$ cat src/rtl/vga_console_pkg.sv
// Shared types and helpers for the VGA text console feeder: FSM states,
// ASCII control codes and the character-memory word packing.
package vga_console_pkg;

  typedef enum logic [1:0] {
    IDLE       = 2'd0,
    CLR_LINE   = 2'd1,
    CLR_SCREEN = 2'd2
  } state_e;

  localparam logic [7:0] ASC_LF = 8'h0A;
  localparam logic [7:0] ASC_CR = 8'h0D;
  localparam logic [7:0] ASC_BS = 8'h08;
  localparam logic [7:0] ASC_FF = 8'h0C;
  localparam logic [7:0] ASC_SP = 8'h20;

  // Colour mode drops bit 7 of the glyph to make room for the colour fields.
  function automatic logic [31:0] pack_char(input logic        use_color,
                                            input logic [11:0] fg,
                                            input logic [11:0] bg,
                                            input logic [7:0]  ch);
    return use_color ? {bg, fg, 1'b0, ch[6:0]} : {24'd0, ch};
  endfunction

endpackage

$ cat src/rtl/vga_text_console.sv
// Byte-stream to character-memory writer: tracks a cursor, interprets
// LF/CR/BS/FF, wraps at the screen edge and clears every newly entered line.
module vga_text_console
  import vga_console_pkg::*;
#(
  parameter int COLS           = 80,
  parameter int ROWS           = 30,
  parameter bit CLEAR_ON_RESET = 1'b1
) (
  input  logic        clk,
  input  logic        rst_n,
  input  logic        in_valid,
  input  logic [7:0]  in_char,
  output logic        in_ready,
  input  logic        use_color,
  input  logic [11:0] fg_rgb,
  input  logic [11:0] bg_rgb,
  output logic        char_we,
  output logic [11:0] char_addr,
  output logic [31:0] char_value,
  output logic [4:0]  cursor_row,
  output logic [6:0]  cursor_col,
  output logic        busy
);

  localparam logic [6:0] LAST_COL = 7'(COLS - 1);
  localparam logic [4:0] LAST_ROW = 5'(ROWS - 1);

  state_e      state_q;
  logic [4:0]  row_q, clr_row_q;
  logic [6:0]  col_q, clr_col_q;
  logic        uc_q;
  logic [11:0] fg_q, bg_q;
  logic        we_q;
  logic [11:0] addr_q;
  logic [31:0] value_q;

  logic [4:0] row_nxt;
  logic       printable;
  logic       accept;

  assign row_nxt   = (row_q == LAST_ROW) ? 5'd0 : row_q + 5'd1;
  assign printable = (in_char >= 8'h20) && (in_char <= 8'h7E);
  assign in_ready  = (state_q == IDLE);
  assign accept    = in_valid && in_ready;

  always_ff @(posedge clk or negedge rst_n) begin
    if (!rst_n) begin
      state_q   <= CLEAR_ON_RESET ? CLR_SCREEN : IDLE;
      row_q     <= '0;
      col_q     <= '0;
      clr_row_q <= '0;
      clr_col_q <= '0;
      uc_q      <= 1'b0;
      fg_q      <= '0;
      bg_q      <= '0;
      we_q      <= 1'b0;
      addr_q    <= '0;
      value_q   <= '0;
    end else begin
      we_q <= 1'b0;
      unique case (state_q)
        IDLE: begin
          if (accept) begin
            // Colours are captured per byte so any clear it triggers matches it.
            uc_q <= use_color;
            fg_q <= fg_rgb;
            bg_q <= bg_rgb;
            if (printable) begin
              we_q    <= 1'b1;
              addr_q  <= {row_q, col_q};
              value_q <= pack_char(use_color, fg_rgb, bg_rgb, in_char);
              if (col_q == LAST_COL) begin
                col_q     <= '0;
                row_q     <= row_nxt;
                clr_row_q <= row_nxt;
                clr_col_q <= '0;
                state_q   <= CLR_LINE;
              end else begin
                col_q <= col_q + 7'd1;
              end
            end else if (in_char == ASC_LF) begin
              col_q     <= '0;
              row_q     <= row_nxt;
              clr_row_q <= row_nxt;
              clr_col_q <= '0;
              state_q   <= CLR_LINE;
            end else if (in_char == ASC_CR) begin
              col_q <= '0;
            end else if (in_char == ASC_BS) begin
              if (col_q != 7'd0) begin
                col_q   <= col_q - 7'd1;
                we_q    <= 1'b1;
                addr_q  <= {row_q, col_q - 7'd1};
                value_q <= pack_char(use_color, fg_rgb, bg_rgb, ASC_SP);
              end
            end else if (in_char == ASC_FF) begin
              row_q     <= '0;
              col_q     <= '0;
              clr_row_q <= '0;
              clr_col_q <= '0;
              state_q   <= CLR_SCREEN;
            end
          end
        end
        CLR_LINE: begin
          we_q    <= 1'b1;
          addr_q  <= {clr_row_q, clr_col_q};
          value_q <= pack_char(uc_q, fg_q, bg_q, ASC_SP);
          if (clr_col_q == LAST_COL) begin
            clr_col_q <= '0;
            state_q   <= IDLE;
          end else begin
            clr_col_q <= clr_col_q + 7'd1;
          end
        end
        CLR_SCREEN: begin
          we_q    <= 1'b1;
          addr_q  <= {clr_row_q, clr_col_q};
          value_q <= pack_char(uc_q, fg_q, bg_q, ASC_SP);
          if (clr_col_q == LAST_COL) begin
            clr_col_q <= '0;
            if (clr_row_q == LAST_ROW) begin
              clr_row_q <= '0;
              row_q     <= '0;
              col_q     <= '0;
              state_q   <= IDLE;
            end else begin
              clr_row_q <= clr_row_q + 5'd1;
            end
          end else begin
            clr_col_q <= clr_col_q + 7'd1;
          end
        end
        default: state_q <= IDLE;
      endcase
    end
  end

  assign char_we    = we_q;
  assign char_addr  = addr_q;
  assign char_value = value_q;
  assign cursor_row = row_q;
  assign cursor_col = col_q;
  assign busy       = ~in_ready;

endmodule

$ cat config.mk
export PLATFORM = asap7
export DESIGN_NAME = vga_text_console
export DESIGN_NICKNAME = d
export VERILOG_FILES = /design/src/rtl/vga_console_pkg.sv /design/src/rtl/vga_text_console.sv
export SDC_FILE = /design/constraint.sdc
export NUM_CORES = 1
export LEC_CHECK = 0
export BUFFER_PORTS_ARGS = -buffer_cell BUFx2_ASAP7_75t_R
export CAP_MARGIN = 20
export CORE_ASPECT_RATIO = 0.9
export CORE_MARGIN = 2
export CORE_UTILIZATION = 35
export CORNER = TC
export CTS_BUF_LIST = BUFx8_ASAP7_75t_R
export DETAILED_ROUTE_END_ITERATION = 8
export GPL_TIMING_DRIVEN = 0
export PLACE_DENSITY_LB_ADDON = 0.1
export SYNTH_ARGS = -nofsm -noshare
export SYNTH_HDL_FRONTEND = slang
export SYNTH_SLANG_ARGS = --single-unit
export TNS_END_PERCENT = 50
$ cat constraint.sdc
# times in ps, capacitances in fF
create_clock -name clk -period 820 [get_ports clk]
set_clock_uncertainty 20 [all_clocks]
set_input_delay 82 -clock clk [delete_from_list [all_inputs] [get_ports clk]]
set_output_delay 82 -clock clk [all_outputs]
set_load 10 [all_outputs]
==> impl_metrics.env, run 1 <==
export IMPL_die_w_um=19.98
export IMPL_async_flop_share_pct=100.0
export IMPL_place_area_um2=95.09
export IMPL_placed_cells=873
export IMPL_postCtsResizedCells=0
export IMPL_arrival_ps=307
export IMPL_ys_ff_latch=95
export IMPL_routed_via_count=6099
export IMPL_worstMarginPinSlew_ps=104.4
export IMPL_cts_sinks=95
export IMPL_drv_cap=0
export IMPL_stdcell_area_um2=97.79
export IMPL_fin_nets=816
export IMPL_fin_crit_sh_pct=49.88
export IMPL_fin_util_pct=43.87
export IMPL_fin_tns_setup_ps=0
export IMPL_critPathBufInv=3
export IMPL_route_detailed_drc=0
export IMPL_synth_area_per_cell_um2=0.1386
export IMPL_initial_core_util_pct=36.07
export IMPL_first_iter_violations=186
export IMPL_wl_m3_um=909
export IMPL_synth_compound_area_share_pct=26.41
export IMPL_synth_most_common_cell="DFFASRHQNx1"
export IMPL_syn_area_um2=80.39
export IMPL_drt_vias_per_instance=6.861
export IMPL_cts_buffer_depth=2
export IMPL_placementRows=52
export IMPL_wl_m2_um=832
export IMPL_crit_top_cell="BUFx2"
export IMPL_ys_flop_type="DFFASRHQNx1"
export IMPL_synth_xor_area_share_pct=1.596
export IMPL_die_area_um2=367.1
export IMPL_num_antenna_cells=0
export IMPL_cts_made_buffers=9
export IMPL_ant_nets=0
export IMPL_holdBufCountCts=0
export IMPL_hold_viol_final=0
export IMPL_instances_no_fill=889
export IMPL_wl_per_cell_um=2.207
export IMPL_power_leakage_nw=65.80
export IMPL_whs_ps=7.703
export IMPL_clk_pin_slew_ps=21
export IMPL_place_gp_congestion=0.5630
export IMPL_regToRegSetupSlack_ps=412
export IMPL_slowest_delay_ps=80
export IMPL_worstSetupEndpointType="output pin"
export IMPL_max_vdd_ir_drop_uv=2999
export IMPL_synth_area_leader_cell="DFFASRHQNx1"
export IMPL_worst_path_max_delay_cell="DFFASRHQNx1"
export IMPL_min_path_type="input port to async pin"
export IMPL_cp_cell_sequence="NAND2x1 -> BUFx2 -> BUFx2 -> BUFx2"
export IMPL_cp_required_ps=718
export IMPL_synth_common_cells="DFFASRHQNx1 (95), INVx1 (75), AO21x1 (59), NAND2x1 (51), OA211x2 (40)"
export IMPL_grt_ovfl_total=0
export IMPL_reg2reg_depth=6
export IMPL_start_kind="flop"
export IMPL_synth_comb_area_leader="compound AO/OA/AOI/OAI gates"
export IMPL_synth_top_area_share_pct=44.80
export IMPL_maxClockFrequency_mhz=2445
export IMPL_grt_pass1_wl_um=3053
export IMPL_htree_num_levels=3
export IMPL_wl_um=1962
export IMPL_regToRegEndpoint="cursor_col[4]"
export IMPL_path_max_fanout=10
export IMPL_final_setup_worst_slack_ps=411.0
export IMPL_ys_seq_area_share_pct=44.80
export IMPL_coreArea_um2=222.9
export IMPL_maxSlewViolCount=0
export IMPL_ys_warn_count=1
export IMPL_track_usage_pct=6.344
export IMPL_powerDensity_mw_per_mm2=9064
export IMPL_drive_above_1_share_pct=31.46
export IMPL_postSynthCellCount=580
export IMPL_run_status="complete, no violations"
export IMPL_grt_start_max_net_pins=37
export IMPL_postCtsSetupRepairBufs=0
export IMPL_grt_pass1_vias=5582
export IMPL_die_h_um=18.38
export IMPL_timing_rr_start="clr_col_q[0]"
export IMPL_dpl_hpwl_um=1477
export IMPL_cts_tree="built"
export IMPL_synth_distinct_cells=36
export IMPL_slew_headroom_pct=67.36
export IMPL_dr_pass1_iters=4
export IMPL_setup_viol=0
export IMPL_pin_count=95
export IMPL_yosys_area_share_simple_pct=19.01
export IMPL_rsz0062_at_grt="false"
export IMPL_crit_type="flop to output pin"
export IMPL_p_total_mw=0.8864
export IMPL_yosys_top_cells_area="DFFASRHQNx1 (45%), AO21x1 (6.4%), OA211x2 (5.8%), NAND2x1 (5.5%), AOI21x1 (5.2%)"
export IMPL_dp_slack_ps=394.7
export IMPL_clkLatencyLatePin_ps=56
export IMPL_route_m4_wl_um=156
export IMPL_portBuffers=93
export IMPL_synthToLayoutAreaGrowth_pct=21.64
export IMPL_crit_family="buffers and inverters"
export IMPL_fill_cells=1151
export IMPL_fin_crit_ps=409.0
export IMPL_synthAdderAreaFrac_pct=0
export IMPL_root_buffer="BUFx8"
[where the power goes]
part / internal, mW / leakage [nW] / switching, mW
sequential: 0.216 / 15.8 / 0.0456
clock: 0.0427 / 2.99 / 0.0549
combinational: 0.187 / 47.0 / 0.340
[layer usage]
layer / vias up / share of wire [%] / track usage (%)
M4: 52 / 8.0 / 2.477
M2: 3459 / 42 / 14.98
M3: 296 / 46 / 11.85
M5: 0 / 3.2 / 1.766
M6: 0 / 0 / 0
M1: 2292 / - / -
M7: - / 0 / 0
[how the worst max path moves through the flow]
stage	start	endpoint	slack, ps	cells after the start
after floorplan	state_q[0]	cursor_row[1]	419	8
after global placement	in_char[7]	char_addr[11]	397	10
after detailed placement	in_char[7]	char_addr[11]	395	10
after CTS	state_q[0]	busy	409	4
after global routing	state_q[0]	busy	397	4
final	state_q[0]	busy	411	4
[cells in the final DEF, fill, tap and decap left out, types with 11 or more instances in the layout]
master	instances
TIEHIx1	95
NOR2x1	34
AND3x1	22
OAI22x1	11
AOI21x1	36
NAND2x1	51
OR3x1	17
OR2x2	12
AND4x1	11
OA211x2	40
DFFASRHQNx1	95
AO21x1	59
INVx1	76
BUFx2	125
OA21x2	15
[flip-flops by register name, indices dropped and copies added, names as in the netlist, 5 cells and up]
| name | flops |
|---|---|
| char_addr | 12 |
| fg_q | 12 |
| cursor_row | 5 |
| clr_col_q | 7 |
| char_value | 31 |
| cursor_col | 7 |
| bg_q | 12 |
| clr_row_q | 5 |
[logic make-up (layout without fill, tap and decap cells)]
logic type	Yosys count	in the layout
xor gates and xnor gates	8	8
other	2	96
buffers and inverters	116	227
AOI/OAI and AO/OA	191	191
and+or+nand+nor	168	168
DFF	95	95
[layout make-up]
type / count / area [um2] / area share [%]
multi-input cells: 367 / 37.79 / 38.65
flip-flops and latches: 95 / 36.01 / 36.83
repair buffers: 95 / 7.552 / 7.723
tie cells: 96 / 4.199 / 4.294
inverters: 76 / 3.368 / 3.444
plain buffers: 40 / 3.135 / 3.206
well taps: 104 / 3.033 / 3.101
clock buffers: 9 / 1.575 / 1.610
clock inverters: 7 / 1.123 / 1.148
No activity file was read; power rests on OpenSTA's default activity.
==> run 2: changes to the inputs <==
==> constraint.sdc (replaced) <==
# times in ps, capacitances in fF
create_clock -name clk -period 370 [get_ports clk]
set_clock_uncertainty 20 [all_clocks]
set_input_delay 37 -clock clk [delete_from_list [all_inputs] [get_ports clk]]
set_output_delay 37 -clock clk [all_outputs]
set_load 10 [all_outputs]
==> impl_metrics.env, run 2 (same netlist as run 1, synthesis figures left out) <==
export IMPL_max_vdd_ir_drop_uv=6889
export IMPL_worstMarginPinSlew_ps=167.2
export IMPL_dr_pass1_iters=4
export IMPL_clk_pin_slew_ps=20
export IMPL_die_area_um2=367.1
export IMPL_setup_viol=0
export IMPL_route_m4_wl_um=171
export IMPL_htree_num_levels=3
export IMPL_grt_pass1_vias=5962
export IMPL_cts_tree="built"
export IMPL_min_path_type="input port to async pin"
export IMPL_drv_cap=0
export IMPL_dpl_hpwl_um=1485
export IMPL_drt_vias_per_instance=6.579
export IMPL_layout_commonest_cell="BUFx2"
export IMPL_final_setup_worst_slack_ps=5.290
export IMPL_p_total_mw=2.023
export IMPL_clkLatencyLatePin_ps=56
export IMPL_track_usage_pct=6.662
export IMPL_num_antenna_cells=0
export IMPL_synthToLayoutAreaGrowth_pct=28.76
export IMPL_ant_nets=0
export IMPL_wl_m2_um=828
export IMPL_slew_headroom_pct=47.75
export IMPL_arrival_ps=384
export IMPL_regToRegSetupSlack_ps=5
export IMPL_die_w_um=19.98
export IMPL_cts_made_buffers=9
export IMPL_run_status="complete, no violations"
export IMPL_drive_above_1_share_pct=37.66
export IMPL_cp_required_ps=389
export IMPL_layout_common_cells="BUFx2 (183), DFFASRHQNx1 (95), TIEHIx1 (95)"
export IMPL_path_max_fanout=8
export IMPL_fin_nets=886
export IMPL_portBuffers=93
export IMPL_maxSlewViolCount=0
export IMPL_maxClockFrequency_mhz=2742
export IMPL_wl_m3_um=989
export IMPL_hold_viol_final=0
export IMPL_powerDensity_mw_per_mm2=19540
export IMPL_initial_core_util_pct=36.07
export IMPL_wl_um=2035
export IMPL_start_kind="flop"
export IMPL_wl_per_cell_um=2.122
export IMPL_coreArea_um2=222.9
export IMPL_placementRows=52
export IMPL_fin_crit_sh_pct=98.57
export IMPL_fin_crit_ps=364.7
export IMPL_largest_reg_flops=31
export IMPL_grt_ovfl_total=0
export IMPL_die_h_um=18.38
export IMPL_pin_count=95
export IMPL_first_iter_violations=133
export IMPL_dp_slack_ps=-32.94
export IMPL_route_detailed_drc=0
export IMPL_cts_buffer_depth=2
export IMPL_reg2reg_depth=7
export IMPL_grt_pass1_wl_um=3219
export IMPL_grt_start_max_net_pins=37
export IMPL_cts_sinks=95
export IMPL_root_buffer="BUFx8"
export IMPL_place_gp_congestion=0.5563
export IMPL_crit_type="flop to flop"
export IMPL_routed_via_count=6309
export IMPL_power_leakage_nw=72.28
export IMPL_worstSetupEndpointType="flop"
export IMPL_regToRegEndpoint="cursor_row[2]"
export IMPL_timing_rr_start="clr_col_q[3]"
run 2: critical path, stage by stage (launching register included):
cell	delay (ps)
DFFASRHQNx1	72
OR4x1	51
OR4x2	61
AOI21x1	28
AND4x1	35
BUFx3	28
AND4x1	33
AO21x1	18
run 2: per-stage QoR:
stage | area, um2 | TNS [ps] | hold WS (ps) | cells | util, %
final | 103.5 | 0 | 2.064 | 959 | 46.44
after global placement | 94.33 | -526.6 | 36.84 | 871 | 42.32
after CTS | 102.8 | 0 | 0.1988 | 953 | 46.10
after global routing | 103.5 | -0.1795 | 1.168 | 959 | 46.44
after floorplan | 84.52 | 0 | -9.668 | 674 | -
after detailed placement | 94.99 | -584.8 | 37.80 | 873 | 42.62
run 2: routing by layer:
| layer | GRT usage, % | vias up | part of all wire, % |
|---|---|---|---|
| M7 | 0 | - | 0 |
| M6 | 0 | 0 | 0 |
| M5 | 1.507 | 0 | 2.3 |
| M4 | 2.383 | 48 | 8.4 |
| M3 | 13.12 | 333 | 49 |
| M2 | 15.45 | 3496 | 41 |
| M1 | - | 2432 | - |
run 2: how the worst max path moves through the flow:
stage / slack [ps] / to / start / cells past startpoint
after floorplan: 2 / cursor_col[4] / clr_col_q[0] / 6
after global placement: -31 / cursor_col[4] / clr_col_q[0] / 6
after detailed placement: -33 / cursor_col[4] / clr_col_q[0] / 6
after CTS: 0.4 / char_addr[11] / state_q[0] / 9
after global routing: -0.2 / cursor_row[2] / state_q[0] / 8
final: 5 / cursor_row[2] / clr_col_q[3] / 7
run 2: what timing repair did:
item | in CTS | in global routing
endpoints found under the setup margin | 39 | 39
pin swaps | 0 | 2
cloned | 0 | 0
setup buffers | 6 | 6
hold buffers | 58 | 0
resized for setup | 1 | 8
hold endpoints to repair | 70 | 0
run 2: power by group:
group	leakage (nW)	switching (mW)	internal (mW)
Combinational	53.1	0.774	0.445
Sequential	15.8	0.0952	0.479
Clock	3.35	0.125	0.105
Total	72.3	0.994	1.03
run 2: cell type report:
class | count | area (um2)
Sequential cell | 95 | 36.01
Multi-Input combinational cell | 367 | 37.92
Clock buffer | 10 | 1.750
Tap cell | 104 | 3.033
Tie cell | 96 | 4.199
Clock inverter | 6 | 1.152
Timing Repair Buffer | 165 | 12.77
Fill cell | 1183 | 119.4
Inverter | 76 | 3.397
Buffer | 40 | 3.281
==> run 3: changes to the inputs <==
--- a/config.mk
+++ b/config.mk
@@ -7,7 +7,9 @@
 export LEC_CHECK = 0
 export BUFFER_PORTS_ARGS = -buffer_cell BUFx2_ASAP7_75t_R
 export CAP_MARGIN = 20
-export CORE_ASPECT_RATIO = 0.9
+export CELL_PAD_IN_SITES_DETAIL_PLACEMENT = 1
+export CELL_PAD_IN_SITES_GLOBAL_PLACEMENT = 1
+export CORE_ASPECT_RATIO = 1.25
 export CORE_MARGIN = 2
 export CORE_UTILIZATION = 35
 export CORNER = TC
==> impl_metrics.env, run 3 (same netlist as run 1, synthesis figures left out) <==
export IMPL_grt_pass1_vias=6227
export IMPL_die_h_um=20.94
export IMPL_powerDensity_mw_per_mm2=19460
export IMPL_cp_required_ps=389
export IMPL_worst_path_max_delay_cell="DFFASRHQNx1"
export IMPL_root_buffer="BUFx8"
export IMPL_rsz0062_at_grt="false"
export IMPL_cts_sinks=95
export IMPL_start_kind="flop"
export IMPL_regToRegSetupSlack_ps=10
export IMPL_timing_rr_start="clr_col_q[0]"
export IMPL_die_w_um=17.56
export IMPL_pin_count=95
export IMPL_cts_buffer_depth=2
export IMPL_drt_vias_per_instance=6.610
export IMPL_crit_top_cell="AND4x1"
export IMPL_grt_start_max_net_pins=39
export IMPL_wl_per_cell_um=2.216
export IMPL_fin_util_pct=45.54
export IMPL_place_gp_congestion=0.5729
export IMPL_cts_made_buffers=9
export IMPL_layout_common_cells="BUFx2 (178), DFFASRHQNx1 (95), TIEHIx1 (95)"
export IMPL_stdcell_area_um2=102.9
export IMPL_maxSlewViolCount=0
export IMPL_clk_pin_slew_ps=19
export IMPL_hold_viol_final=0
export IMPL_setup_viol=0
export IMPL_dr_pass1_iters=4
export IMPL_reg2reg_depth=7
export IMPL_cts_tree="built"
export IMPL_slowest_delay_ps=66
export IMPL_num_antenna_cells=0
export IMPL_grt_pass1_wl_um=3351
export IMPL_routed_via_count=6432
export IMPL_track_usage_pct=7.121
export IMPL_grt_ovfl_total=0
export IMPL_initial_core_util_pct=35.57
export IMPL_max_vdd_ir_drop_uv=5485
export IMPL_drive_above_1_share_pct=36.98
export IMPL_ant_nets=0
export IMPL_cp_cell_sequence="OR4x1 -> OR4x2 -> AOI21x1 -> AND4x1 -> BUFx3 -> AND4x1 -> AO21x1"
export IMPL_portBuffers=93
export IMPL_layout_commonest_cell="BUFx2"
export IMPL_worstSetupEndpointType="flop"
export IMPL_place_area_um2=95.57
export IMPL_power_leakage_nw=71.60
export IMPL_run_status="complete, no violations"
export IMPL_wl_m2_um=787
export IMPL_wl_m3_um=1123
export IMPL_crit_type="flop to flop"
export IMPL_worstMarginPinSlew_ps=134.7
export IMPL_die_area_um2=367.7
export IMPL_fin_crit_ps=360.2
export IMPL_dpl_hpwl_um=1592
export IMPL_fin_nets=881
export IMPL_htree_num_levels=3
export IMPL_placementRows=62
export IMPL_clkLatencyLatePin_ps=56
export IMPL_regToRegEndpoint="cursor_row[2]"
export IMPL_route_detailed_drc=0
export IMPL_drv_cap=0
export IMPL_maxClockFrequency_mhz=2776
export IMPL_path_max_fanout=8
export IMPL_min_path_type="input port to async pin"
export IMPL_arrival_ps=379
export IMPL_fin_crit_sh_pct=97.35
export IMPL_largest_reg_flops=31
export IMPL_first_iter_violations=137
export IMPL_route_m4_wl_um=165
export IMPL_synthToLayoutAreaGrowth_pct=28.02
export IMPL_slew_headroom_pct=57.90
export IMPL_wl_um=2156
export IMPL_coreArea_um2=226.0
[run 3: cell types whose count changed in the layout (fill, tap and decap cells not counted)]
cell / before / now
INVx4: 0 / 3
BUFx4f: 1 / 0
BUFx3: 14 / 15
CKINVDCx5p33: 1 / 0
INVx6: 2 / 1
INVx5: 2 / 1
INVx8: 1 / 0
NAND2x1: 49 / 50
CKINVDCx6p67: 1 / 0
NAND2x2: 2 / 1
BUFx2: 183 / 178
INVx1: 74 / 75
[run 3: how the worst max path moves through the flow]
stage	start	endpoint	slack [ps]	depth (start not counted)
2_1_floorplan	clr_col_q[0]	cursor_col[4]	2	6
3_3_place_gp	clr_col_q[0]	cursor_col[4]	-38	6
3_5_place_dp	clr_col_q[0]	cursor_col[4]	-40	6
4_1_cts	cursor_col[3]	char_addr[3]	2	10
5_1_grt	cursor_col[3]	char_value[24]	0.5	10
6_report	clr_col_q[0]	cursor_row[2]	10	7
[run 3: report_power, final]
group	internal, mW	switching (mW)
clock	0.0984	0.112
combinational	0.441	0.775
sequential	0.480	0.0969
total	1.02	0.984
[run 3: per-layer routing]
layer / vias up / global-route usage, % / share of wire, %
M1: 2421 / - / -
M2: 3651 / 14.53 / 37
M3: 298 / 15.60 / 52
M4: 62 / 1.931 / 7.7
M5: 0 / 2.377 / 3.8
M6: 0 / 0 / 0
M7: - / 0 / 0
[run 3: through the flow]
stage	std cells	TNS, ps	power [mW]	hold slack [ps]	worst slack [ps]
5_1_grt	973	0	2.077	0.9402	0.5474
2_1_floorplan	674	0	1.546	-9.668	1.526
6_report	973	0	2.003	1.514	9.807
3_5_place_dp	893	-679.2	1.773	35.99	-40.45
3_3_place_gp	891	-538.4	1.756	36.86	-37.67
4_1_cts	968	0	2.011	0.1133	2.281
[run 3: cell type report]
class,count,area (um2)
plain buffers,40,3.310
clock buffers,10,1.750
clock inverters,5,0.4228
fillers,1537,123.1
inverters,76,3.397
multi-input cells,367,37.86
flip-flops and latches,95,36.01
well taps,124,3.616
tie cells,96,4.199
repair buffers,160,12.35
[run 3: repair_timing]
item                                   CTS  global route
resized for setup                        2             7
pin swaps                                0             4
hold buffers                            53             0
setup endpoints to repair               40            33
endpoints found under the hold margin   60             0
setup buffers                            7             5
[run 3: worst max-delay path: cells and delay by family (launching register included)]
kind,cells,cell delay (ps)
flip-flops,1,66
AO/OA/AOI/OAI,2,44
buffers and inverters,1,28
AND/OR/NAND/NOR,4,182
